==> src/rtl/bitpack_fifo.sv <==
// Packs sparse per-lane valid bits into WORD_W-bit words and queues them
// in a small word FIFO with valid/ready output, flush and drop accounting.
module bitpack_fifo #(
  parameter int IN_LANES = 6,
  parameter int WORD_W   = 16,
  parameter int DEPTH    = 4,
  parameter int CNT_W    = 8
) (
  input  logic                      clk,
  input  logic                      reset_n,
  input  logic [IN_LANES-1:0]       in_valid,
  input  logic [IN_LANES-1:0]       in_bits,
  input  logic                      flush,
  input  logic                      out_ready,
  output logic                      out_valid,
  output logic [WORD_W-1:0]         out_word,
  output logic [$clog2(WORD_W)-1:0] fill,
  output logic [$clog2(DEPTH):0]    level,
  output logic                      overflow,
  output logic [CNT_W-1:0]          drop_cnt
);

  localparam int FW = $clog2(WORD_W);
  localparam int IW = FW + 1;
  localparam int PW = $clog2(DEPTH);
  localparam int LW = PW + 1;

  localparam logic [IW-1:0] WORD_L = IW'(WORD_W);
  localparam logic [LW-1:0] DEPTH_L = LW'(DEPTH);

  logic [WORD_W-1:0]   acc_q;
  logic [FW-1:0]       fill_q;
  logic [WORD_W-1:0]   mem [DEPTH];
  logic [PW-1:0]       rd_ptr;
  logic [PW-1:0]       wr_ptr;
  logic [LW-1:0]       count;
  logic                ovf_q;
  logic [CNT_W-1:0]    drop_q;

  logic [2*WORD_W-1:0] comp;
  logic [IW-1:0]       n;
  logic [IW-1:0]       sum;
  logic [2*WORD_W-1:0] merged;
  logic                done;
  logic                push;
  logic [WORD_W-1:0]   push_word;
  logic [WORD_W-1:0]   acc_n;
  logic [FW-1:0]       fill_n;
  logic                pop;
  logic                full;
  logic                wr_en;
  logic                drop;

  // Gather valid bits densely, lowest lane first.
  always_comb begin
    comp = '0;
    n    = '0;
    for (int i = 0; i < IN_LANES; i++) begin
      if (in_valid[i]) begin
        comp[n] = in_bits[i];
        n       = n + IW'(1);
      end
    end
  end

  assign sum    = {1'b0, fill_q} + n;
  assign merged = {{WORD_W{1'b0}}, acc_q} | (comp << fill_q);
  assign done   = !flush && (sum >= WORD_L);

  always_comb begin
    push      = 1'b0;
    push_word = '0;
    acc_n     = merged[WORD_W-1:0];
    fill_n    = sum[FW-1:0];
    if (flush) begin
      push      = (fill_q != '0);
      push_word = acc_q;
      acc_n     = '0;
      fill_n    = '0;
    end else if (done) begin
      push      = 1'b1;
      push_word = merged[WORD_W-1:0];
      acc_n     = merged[2*WORD_W-1:WORD_W];
      fill_n    = FW'(sum - WORD_L);
    end
  end

  always_ff @(posedge clk or negedge reset_n) begin
    if (!reset_n) begin
      acc_q  <= '0;
      fill_q <= '0;
    end else begin
      acc_q  <= acc_n;
      fill_q <= fill_n;
    end
  end

  // Pop is resolved first so a full FIFO being drained can still accept.
  assign pop   = (count != '0) && out_ready;
  assign full  = (count == DEPTH_L);
  assign wr_en = push && (!full || pop);
  assign drop  = push && full && !pop;

  always_ff @(posedge clk or negedge reset_n) begin
    if (!reset_n) begin
      for (int i = 0; i < DEPTH; i++) mem[i] <= '0;
      rd_ptr <= '0;
      wr_ptr <= '0;
      count  <= '0;
    end else begin
      if (wr_en) begin
        mem[wr_ptr] <= push_word;
        wr_ptr      <= wr_ptr + PW'(1);
      end
      if (pop) rd_ptr <= rd_ptr + PW'(1);
      unique case (1'b1)
        (wr_en && !pop): count <= count + LW'(1);
        (!wr_en && pop): count <= count - LW'(1);
        default:         count <= count;
      endcase
    end
  end

  always_ff @(posedge clk or negedge reset_n) begin
    if (!reset_n) begin
      ovf_q  <= 1'b0;
      drop_q <= '0;
    end else if (drop) begin
      ovf_q <= 1'b1;
      if (drop_q != '1) drop_q <= drop_q + CNT_W'(1);
    end
  end

  assign out_valid = (count != '0);
  assign out_word  = out_valid ? mem[rd_ptr] : '0;
  assign fill      = fill_q;
  assign level     = count;
  assign overflow  = ovf_q;
  assign drop_cnt  = drop_q;

endmodule

==> config.mk <==
export PLATFORM = ihp-sg13g2
export DESIGN_NAME = bitpack_fifo
export DESIGN_NICKNAME = d
export VERILOG_FILES = /design/src/rtl/bitpack_fifo.sv
export SDC_FILE = /design/constraint.sdc
export NUM_CORES = 1
export LEC_CHECK = 0
export ABC_AREA = 0
export BUFFER_PORTS_ARGS = -buffer_cell sg13g2_buf_2
export CAP_MARGIN = 10
export CORE_MARGIN = 25
export CORE_UTILIZATION = 55
export CTS_CLUSTER_SIZE = 4
export DETAILED_ROUTE_END_ITERATION = 10
export PLACE_DENSITY_LB_ADDON = 0.2
export REMOVE_ABC_BUFFERS = 1
export SLEW_MARGIN = 20
export SYNTH_ARGS = -nofsm -noshare
export SYNTH_HDL_FRONTEND = slang
export SYNTH_SLANG_ARGS = --single-unit
==> constraint.sdc <==
create_clock -name clk -period 1.9 [get_ports clk]
set_input_delay 0.285 -clock clk [delete_from_list [all_inputs] [get_ports clk]]
set_output_delay 0.285 -clock clk [all_outputs]
set_load 0.02 [all_outputs]
==> metrics.cfg, run 1 <==
[clock_network]
clock-sinks = 100
h-tree-depth = 4
cts_setup_buffers = 0
clock-root-buffer = buf_8
tritoncts = built
cts-buffers-inserted = 17
path_clk_slew_ns = 0.03
clock_latency_ns = 0.29
cts_buffer_depth = 2

[synthesis]
yosysWarnings = 1
yosysSeqAreaShare = 0.4474
synthCells = 600
avgSynthCellArea_um2 = 18.25
netlist_area_um2 = 10950
synthFlopType = dfrbpq_1
ys_ff_latch = 100
yosysUniqueCellTypes = 41

[critical_path]
crit_cells = 13
crit_chain = buf_2 -> buf_1 -> a21oi_1 -> or3_2 -> nand4_1 -> a221oi_1 -> a221oi_1 -> o21ai_1 -> nand3_1 -> buf_8 -> buf_1 -> nor3_1 -> xor2_1
path_class = in2reg
reg2reg_from = fill[0]
cpPeakStageDelay_ns = 0.17
r2r_end = drop_cnt[1]
rrSetupSlack_ns = 0.40
ff2ff_path_depth = 9
crit_path_end_kind = flip-flop
cp_top_family = simple AND/OR/NAND/NOR gates
arrival_ns = 1.91
crit_buf_inv = 4
crit_required_ns = 2.07
start_kind = primary input
worstSetupStartpoint = in_valid[3]
crit_slowest_cell = a221oi_1
path_max_fanout = 5

[place]
numPortBuffers = 48
hpwl_mm = 16.72
gp_congestion = 0.5372
dp.cells = 763

[floorplanning]
dieArea_um2 = 36520
start_util = 0.5721
pin_count = 49
rows = 36
die_w_um = 191.1
die_h_um = 191.1
taps = 0
core_area_um2 = 19140

[cells_and_area]
antenna-diode-count = 0
layout_commonest_cell = buf_1
final_nets = 798
fin_util = 0.6755
stdcell_count = 792
drive_gt1_frac = 0.1667
area_growth_pct = 18.06
final_cell_mix = 120 x buf_1, 100 x dfrbpq_1, 65 x buf_2

[routing]
ant_nets = 0
drt-initial-drc-count = 316
avgRoutedWirePerCell_um = 26.11
via_count = 5037
drc = 0
via_per_inst = 6.360
wirelength_mm = 20.68
top_layer_used = Metal5
metal4_length_um = 843
wl_metal2_mm = 11.38
wl_metal3_mm = 8.451
dr.pass1.iters = 4

[worst_hold_path]
min_from = flush
hold_path.class = in2reg
whs_path_depth = 2
worstHoldEndpoint = fill[1]

[timing]
post-route-period-util = 0.9168
slew_viol_final = 0
max_clock_freq_mhz = 574.1
period_minus_slack_ns = 1.742
tightest_slew_ns = 0.3484
hold_viol = 0
finalClockSkew_ns = 0.005601
finalSetupViolations = 0
drv_fanout = 1
rsz0062_at_grt = no
relSlewSlack = 0.8610

[global_routing]
grt_max_degree = 17
grt_pass1_vias = 5211
track_usage = 0.07852
overflow = 0
grt_antenna_before_repair = 0
grt_pass1_wl_mm = 33.83

[status]
violations = fanout limit
outcome = finished with violations

[power]
p_leak_nw = 478.6
ir_drop_mv = 11.73
power.density_nw_per_um2 = 660.2

[run]
cap_violations = 0

## power breakdown
part	switching [W]	internal, W
logic	0.00112	0.00137
registers	0.000333	0.00381
clock network	0.000621	0.00128
total	0.00207	0.00646
## worst register-to-register path: cells and delay by family, from the launching register on
kind                   cells  stage delay [ns]
AO/OA/AOI/OAI              3             0.36
buffers and inverters      3             0.32
AND/OR/NAND/NOR            2             0.29
flip-flops                 1             0.26
XOR/XNOR                   1             0.13
## logic make-up (layout without fill, tap and decap cells)
| kind of cell | after synthesis | count (layout) | synth area share |
|---|---|---|---|
| simple gates | 219 | 219 | 0.1778 |
| mux | 69 | 69 | 0.1491 |
| buf+inv | 76 | 268 | 0.08816 |
| xor+xnor | 22 | 22 | 0.02916 |
| flops | 100 | 100 | 0.4474 |
| compound gates | 114 | 114 | 0.1083 |
## synth_stat cells, types with 12 or more instances
| library cell | count | area, µm² |
|---|---|---|
| nor2b_1 | 20 | 181.4 |
| nand2_1 | 49 | 355.6 |
| a21oi_1 | 33 | 299.4 |
| a221oi_1 | 12 | 174.2 |
| dfrbpq_1 | 100 | 4899 |
| and2_1 | 16 | 145.2 |
| buf_1 | 13 | 94.35 |
| nor2_1 | 42 | 304.8 |
| buf_8 | 15 | 353.8 |
| nor3_1 | 14 | 127.0 |
| nand3_1 | 21 | 190.5 |
| mux2_1 | 49 | 889.1 |
| xnor2_1 | 16 | 232.2 |
| mux4_1 | 19 | 723.9 |
| o21ai_1 | 42 | 381.0 |
| inv_1 | 24 | 130.6 |
## state kept, by name (all words and copies together), names as in the netlist
name and cells:
rd_ptr 2, overflow 1, acc_q 16, level 3, drop_cnt 8, fill 4, wr_ptr 2, mem 64
## metal layers
| metal | up-vias | track usage |
|---|---|---|
| Metal4 | 2 | 0.004036 |
| Metal2 | 2311 | 0.2083 |
| Metal3 | 137 | 0.1130 |
| Metal1 | 2587 | - |
| Metal5 | - | 0 |
## timing repair
action / in CTS / in global routing
hold buffers: 0 / 0
setup endpoints to repair: 0 / 1
resized for setup: 0 / 1
## worst max-delay path by stage
| stage | end | slack (ns) |
|---|---|---|
| 6_report | drop_cnt[1] | 0.16 |
| 5_1_grt | drop_cnt[1] | 0.009 |
| 4_1_cts | drop_cnt[6] | 0.15 |
| 3_5_place_dp | drop_cnt[6] | -0.17 |
| 3_3_place_gp | mem[28] | -0.07 |
| 2_1_floorplan | mem[0] | -0.60 |
## metrics by stage
stage / hold slack (ns) / area, µm² / setup TNS (ns) / setup slack [ns] / power (W)
final: 0.1417 / 12930 / 0 / 0.1581 / 0.008535
after detailed placement: 0.2757 / 12110 / -5.486 / -0.1719 / 0.006665
after floorplan: 0.2622 / 10150 / -29.61 / -0.6001 / 0.005754
after global placement: 0.2710 / 12110 / -2.217 / -0.06608 / 0.006584
after CTS: 0.1309 / 12920 / 0 / 0.1490 / 0.008571
after global routing: 0.1312 / 12930 / 0 / 0.009478 / 0.008926
## cell type report
type	count	area, µm²
Inverter	29	166.9
Multi-Input combinational cell	424	5093
Clock inverter	12	65.32
Clock buffer	17	749.3
Timing Repair Buffer	210	1954
Fill cell	910	6211
Sequential cell	100	4899
No activity file was read; power rests on OpenSTA's default activity.
==> run 2, diff against run 1 <==
--- a/config.mk
+++ b/config.mk
@@ -8,6 +8,7 @@
 export ABC_AREA = 0
 export BUFFER_PORTS_ARGS = -buffer_cell sg13g2_buf_2
 export CAP_MARGIN = 10
+export CORE_ASPECT_RATIO = 0.7
 export CORE_MARGIN = 25
 export CORE_UTILIZATION = 55
 export CTS_CLUSTER_SIZE = 4
==> metrics.cfg, run 2 (synthesis results as in run 1) <==
[floorplanning]
start_util = 0.5748  ; +0.002616
die_w_um = 218.6  ; +14%
taps = 0  ; unchanged
die_h_um = 168.1  ; -12%
pin_count = 49  ; unchanged
dieArea_um2 = 36740  ; +0.61%
rows = 30  ; -17%
core_area_um2 = 19050  ; -0.46%

[place]
numPortBuffers = 48  ; unchanged
gp_congestion = 0.5002  ; -6.9%
hpwl_mm = 16.79  ; +0.44%

[clock_network]
clock_latency_ns = 0.30  ; about the same
clock-root-buffer = buf_8
cts_buffer_depth = 2  ; unchanged
path_clk_slew_ns = 0.03  ; about the same
tritoncts = built
clock-sinks = 100  ; unchanged
h-tree-depth = 4  ; unchanged
cts-buffers-inserted = 17  ; unchanged

[cells_and_area]
antenna-diode-count = 0  ; unchanged
fillers = 917  ; +0.77%
final_nets = 795  ; -0.38%
final_cell_mix = 117 x buf_1, 100 x dfrbpq_1, 71 x buf_2
top_register = mem
largest_reg_flops = 64  ; unchanged
multi_input_area_um2 = 5104  ; +0.21%
layout_commonest_cell = buf_1
area_growth_pct = 16.89
drive_gt1_frac = 0.1698  ; +0.003169
seq_area_um2 = 4899  ; unchanged

[critical_path]
worstSetupEndpoint = mem[10]
path_class = in2reg
rrSetupSlack_ns = 0.35  ; -0.05 ns
r2r_end = drop_cnt[0]
worstSetupStartpoint = in_valid[2]
reg2reg_from = fill[0]
ff2ff_path_depth = 10  ; +1
cpPeakStageDelay_ns = 0.19  ; +0.02 ns
cpMostUsedCell = buf_2
crit_chain = buf_2 -> buf_2 -> buf_4 -> xor2_1 -> mux2_1 -> a22oi_1 -> nand4_1 -> buf_2 -> or2_1 -> nand3_1 -> nand2_2 -> a221oi_1 -> buf_4 -> o21ai_1
arrival_ns = 1.95  ; +0.04 ns
crit_slowest_cell = a221oi_1
crit_path_end_kind = flip-flop
crit_required_ns = 2.08  ; about the same
start_kind = primary input
path_max_fanout = 7  ; +2

[power]
pwr-share-comb = 0.294  ; +0.002
ir_drop_mv = 6.372  ; -46%
seqPwrFrac = 0.484  ; -0.002
p_int_w = 0.006453  ; -0.14%
power_switching_w = 0.002113  ; +1.9%
power.share.clock = 0.222  ; about the same
p_leak_nw = 477.1  ; -0.31%
power.share.switching = 0.2466  ; +0.003781
power.density_nw_per_um2 = 669.3  ; +1.4%

[routing]
via_count = 5001  ; -0.71%
drc = 0  ; unchanged
avgRoutedWirePerCell_um = 26.64  ; +2.0%
ant_nets = 0  ; unchanged
drt-initial-drc-count = 264  ; -16%
dr.pass1.iters = 4  ; unchanged
via_per_inst = 6.338  ; -0.34%
wirelength_mm = 21.02  ; +1.6%

[global_routing]
use_metal2 = 0.1964  ; -0.01186
track_usage = 0.07878  ; +0.0002614
grt_pass1_wl_mm = 34.44  ; +1.8%
gr-usage-metal3 = 0.1261  ; +0.01314
grt_pass1_vias = 5301  ; +1.7%
metal4_usage = 0.0001196  ; -0.003917
grt_antenna_before_repair = 0  ; unchanged
overflow = 0  ; unchanged
grt_busiest_layer = Metal2
grt_max_degree = 17  ; unchanged

[timing]
drv_fanout = 1  ; unchanged
post-route-period-util = 0.9340  ; +0.01721
finalSetupViolations = 0  ; unchanged
slew_viol_final = 0  ; unchanged
period_minus_slack_ns = 1.775  ; +0.03269 ns
hold_viol = 0  ; unchanged
max_clock_freq_mhz = 563.5  ; -1.8%
tns_ns = 0  ; unchanged
relSlewSlack = 0.8773  ; +0.01629
finalClockSkew_ns = 0.007437  ; +0.001836 ns
whs_ns = 0.1495  ; +0.007765 ns
tightest_slew_ns = 0.3076  ; -0.04084 ns

[worst_hold_path]
hold_path.class = in2reg
whs_path_depth = 2  ; unchanged

[status]
outcome = finished with violations
violations = fanout limit

[run]
cap_violations = 0  ; unchanged

[run 2: power by group through the flow]
stage / combinational [W] / clock (W) / sequential [W]
floorplan: 0.00158 / 0 / 0.00418
global placement: 0.00244 / 0 / 0.00414
detailed placement: 0.00251 / 0 / 0.00418
CTS: 0.00253 / 0.00193 / 0.00415
global route: 0.00276 / 0.00200 / 0.00421
finish: 0.00252 / 0.00190 / 0.00415
[run 2: cell type report]
type                            instances  share of cell area
Clock buffer                           17             0.05855
Multi-Input combinational cell        424              0.3988
Sequential cell                       100              0.3828
Timing Repair Buffer                  207              0.1418
Clock inverter                         12            0.005103
Inverter                               29             0.01304
[run 2: layer usage]
metal	vias to the layer above	part of all wire	wire length, µm
Metal1	2576	-	-
Metal2	2329	0.53	11150
Metal3	94	0.45	9474
Metal4	2	0.018	384
Metal5	-	0.00048	10
[run 2: worst min path at each step]
stage / start / to / slack (ns)
finish: flush / fill[1] / 0.15
global route: flush / fill[1] / 0.13
CTS: flush / fill[1] / 0.14
detailed placement: mem[27] / mem[27] / 0.28
global placement: mem[15] / mem[15] / 0.27
floorplan: mem[38] / mem[38] / 0.26
[run 2: worst max-delay path, delay by kind of cell]
| family | cells | cell delay [ns] |
|---|---|---|
| simple gates | 4 | 0.41 |
| buf+inv | 5 | 0.62 |
| compound gates | 3 | 0.37 |
| mux | 1 | 0.15 |
| xor+xnor | 1 | 0.11 |
[run 2: through the flow]
step / cell area, µm² / cells / setup slack (ns) / power (W) / utilization
finish: 12800 / 789 / 0.1254 / 0.008566 / 0.6718
detailed placement: 11940 / 757 / -0.1768 / 0.006687 / 0.6266
global placement: 11940 / 757 / -0.1177 / 0.006582 / 0.6266
CTS: 12750 / 786 / 0.1261 / 0.008608 / 0.6693
floorplan: 10150 / 553 / -0.6001 / 0.005754 / -
global route: 12800 / 789 / -0.01409 / 0.008975 / 0.6718
[run 2: timing repair]
| action | 4_1_cts | 5_1_grt |
|---|---|---|
| resized for setup | 0 | 4 |
| endpoints found under the setup margin | 0 | 14 |
| hold buffers | 0 | 0 |
| setup buffers | 0 | 3 |
==> run 3, diff against run 2 <==
--- a/config.mk
+++ b/config.mk
@@ -10,9 +10,11 @@
 export CAP_MARGIN = 10
 export CORE_ASPECT_RATIO = 0.7
 export CORE_MARGIN = 25
-export CORE_UTILIZATION = 55
+export CORE_UTILIZATION = 56
+export CTS_BUF_LIST = sg13g2_buf_4 sg13g2_buf_8
 export CTS_CLUSTER_SIZE = 4
 export DETAILED_ROUTE_END_ITERATION = 10
+export MAX_ROUTING_LAYER = Metal4
 export PLACE_DENSITY_LB_ADDON = 0.2
 export REMOVE_ABC_BUFFERS = 1
 export SLEW_MARGIN = 20
==> metrics.cfg, run 3 (synthesis results as in run 1) <==
[status]
outcome = finished with violations
violations = fanout limit

[timing]
tightest_slew_ns = 0.3320  ; +0.02446 ns
finalClockSkew_ns = 0.004599  ; -0.002838 ns
period_minus_slack_ns = 1.795  ; +0.02063 ns
relSlewSlack = 0.8676  ; -0.009757
slew_viol_final = 0  ; unchanged
finalSetupViolations = 0  ; unchanged
hold_viol = 0  ; unchanged
post-route-period-util = 0.9448  ; +0.01086
max_clock_freq_mhz = 557.0  ; -1.1%
drv_fanout = 1  ; unchanged
rsz0062_at_grt = yes
tns_ns = 0  ; unchanged

[clock_network]
postCtsHoldBufs = 0  ; unchanged
clock_latency_ns = 0.23  ; -0.07 ns
clock-sinks = 100  ; unchanged
tritoncts = built
cts_buffer_depth = 2  ; unchanged
cts-buffers-inserted = 17  ; unchanged
h-tree-depth = 4  ; unchanged
path_clk_slew_ns = 0.03  ; about the same
clock-root-buffer = buf_8

[routing]
drt-initial-drc-count = 295  ; +12%
dr.pass1.iters = 4  ; unchanged
avgRoutedWirePerCell_um = 26.08  ; -2.1%
wirelength_mm = 20.66  ; -1.7%
via_per_inst = 6.346  ; +0.12%
ant_nets = 0  ; unchanged
via_count = 5026  ; +0.50%
drc = 0  ; unchanged

[global_routing]
overflow = 0  ; unchanged
grt_antenna_before_repair = 0  ; unchanged
grt_pass1_wl_mm = 34.33  ; -0.33%
track_usage = 0.1080  ; +0.02919
grt_pass1_vias = 5374  ; +1.4%
grt_max_degree = 17  ; unchanged

[worst_hold_path]
whs_path_depth = 2  ; unchanged
worstHoldEndpoint = fill[2]
min_from = flush
hold_path.class = in2reg

[critical_path]
ff2ff_path_depth = 8  ; -2
start_kind = primary input
path_max_fanout = 6  ; -1
rrSetupSlack_ns = 0.33  ; -0.02 ns
path_class = in2reg
arrival_ns = 1.91  ; -0.04 ns
crit_path_end_kind = flip-flop
r2r_end = drop_cnt[6]
reg2reg_from = fill[0]
crit_required_ns = 2.02  ; -0.06 ns

[floorplanning]
core_area_um2 = 18890  ; -0.86%
rows = 30  ; unchanged
pin_count = 49  ; unchanged
die_h_um = 167.0  ; -0.63%
dieArea_um2 = 36260  ; -1.3%
start_util = 0.5797  ; +0.004969
die_w_um = 217.1  ; -0.69%
taps = 0  ; unchanged

[power]
seqPwrFrac = 0.529  ; +0.045
power.density_nw_per_um2 = 626.7  ; -6.4%
pwr-share-comb = 0.317  ; +0.023
p_leak_nw = 474.1  ; -0.63%
power_switching_w = 0.001993  ; -5.7%
power.share.switching = 0.2547  ; +0.008114
power.share.clock = 0.153  ; -0.069
ir_drop_mv = 18.36  ; +190%
p_int_w = 0.005829  ; -9.7%
finalPower_w = 0.007823  ; -8.7%

[place]
numPortBuffers = 48  ; unchanged
gp_congestion = 0.5826  ; +16%
hpwl_mm = 16.55  ; -1.5%

[cells_and_area]
final_cell_mix = 119 x buf_1, 100 x dfrbpq_1, 72 x buf_2
final_nets = 798  ; +0.38%
layout_commonest_cell = buf_1
area_growth_pct = 14.00
top_register = mem
drive_gt1_frac = 0.1742  ; +0.004407
fillers = 934  ; +1.9%
seq_area_um2 = 4899  ; unchanged
multi_input_area_um2 = 5113  ; +0.18%
antenna-diode-count = 0  ; unchanged
largest_reg_flops = 64  ; unchanged

[run]
cap_violations = 0  ; unchanged

==> run 3: cell type report <==
type                            count  area share
Clock buffer                       17     0.03212
Clock inverter                     12    0.005233
Inverter                           29     0.01337
Multi-Input combinational cell    424      0.4096
Sequential cell                   100      0.3924
Timing Repair Buffer              210      0.1472
==> run 3: repair_timing <==
action	4_1_cts	5_1_grt
endpoints found under the setup margin	0	23
gates resized for setup	0	11
endpoints found under the hold margin	0	0
setup buffers	0	7
==> run 3: layer usage <==
metal / up-vias / routed length, µm / GRT usage
Metal3: 101 / 9829 / 0.1324
Metal1: 2574 / - / -
Metal4: 0 / 458 / 0.0005998
Metal5: - / 0 / -
Metal2: 2351 / 10370 / 0.1839
==> run 3: worst max-delay path by stage <==
stage / endpoint / cells after the start / slack [ns] / from
final: drop_cnt[6] / 11 / 0.10 / in_valid[2]
after global routing: drop_cnt[1] / 13 / -0.02 / in_valid[3]
after CTS: mem[15] / 13 / 0.07 / in_valid[2]
after detailed placement: mem[15] / 13 / -0.16 / in_valid[2]
after global placement: mem[15] / 11 / -0.12 / in_valid[0]
after floorplan: mem[0] / 8 / -0.60 / in_valid[1]
==> run 3: power groups by stage <==
stage | clock [W] | sequential (W) | combinational (W)
floorplan | 0 | 0.00418 | 0.00158
global placement | 0 | 0.00414 | 0.00241
detailed placement | 0 | 0.00417 | 0.00246
CTS | 0.00122 | 0.00414 | 0.00248
global route | 0.00131 | 0.00420 | 0.00271
finish | 0.00120 | 0.00414 | 0.00248
==> run 3: metrics by stage <==
| step | std cells | utilization | setup slack (ns) | hold WS [ns] | area [µm²] |
|---|---|---|---|---|---|
| floorplan | 553 | - | -0.6001 | 0.2622 | 10150 |
| global placement | 756 | 0.6307 | -0.1221 | 0.2717 | 11910 |
| detailed placement | 756 | 0.6307 | -0.1568 | 0.2732 | 11910 |
| CTS | 785 | 0.6554 | 0.07419 | 0.2060 | 12380 |
| global route | 792 | 0.6609 | -0.02187 | 0.2076 | 12480 |
| finish | 792 | 0.6609 | 0.1048 | 0.2214 | 12480 |
==> run 3: critical path, cell delays in order <==
cell and delay [ns]:
buf_2 0.07, xnor2_1 0.15, xor2_1 0.22, nand2_1 0.08, a221oi_1 0.18, a221oi_1 0.12, o21ai_1 0.12, nand3_1 0.19
buf_8 0.13, nor3_1 0.16, mux2_1 0.19
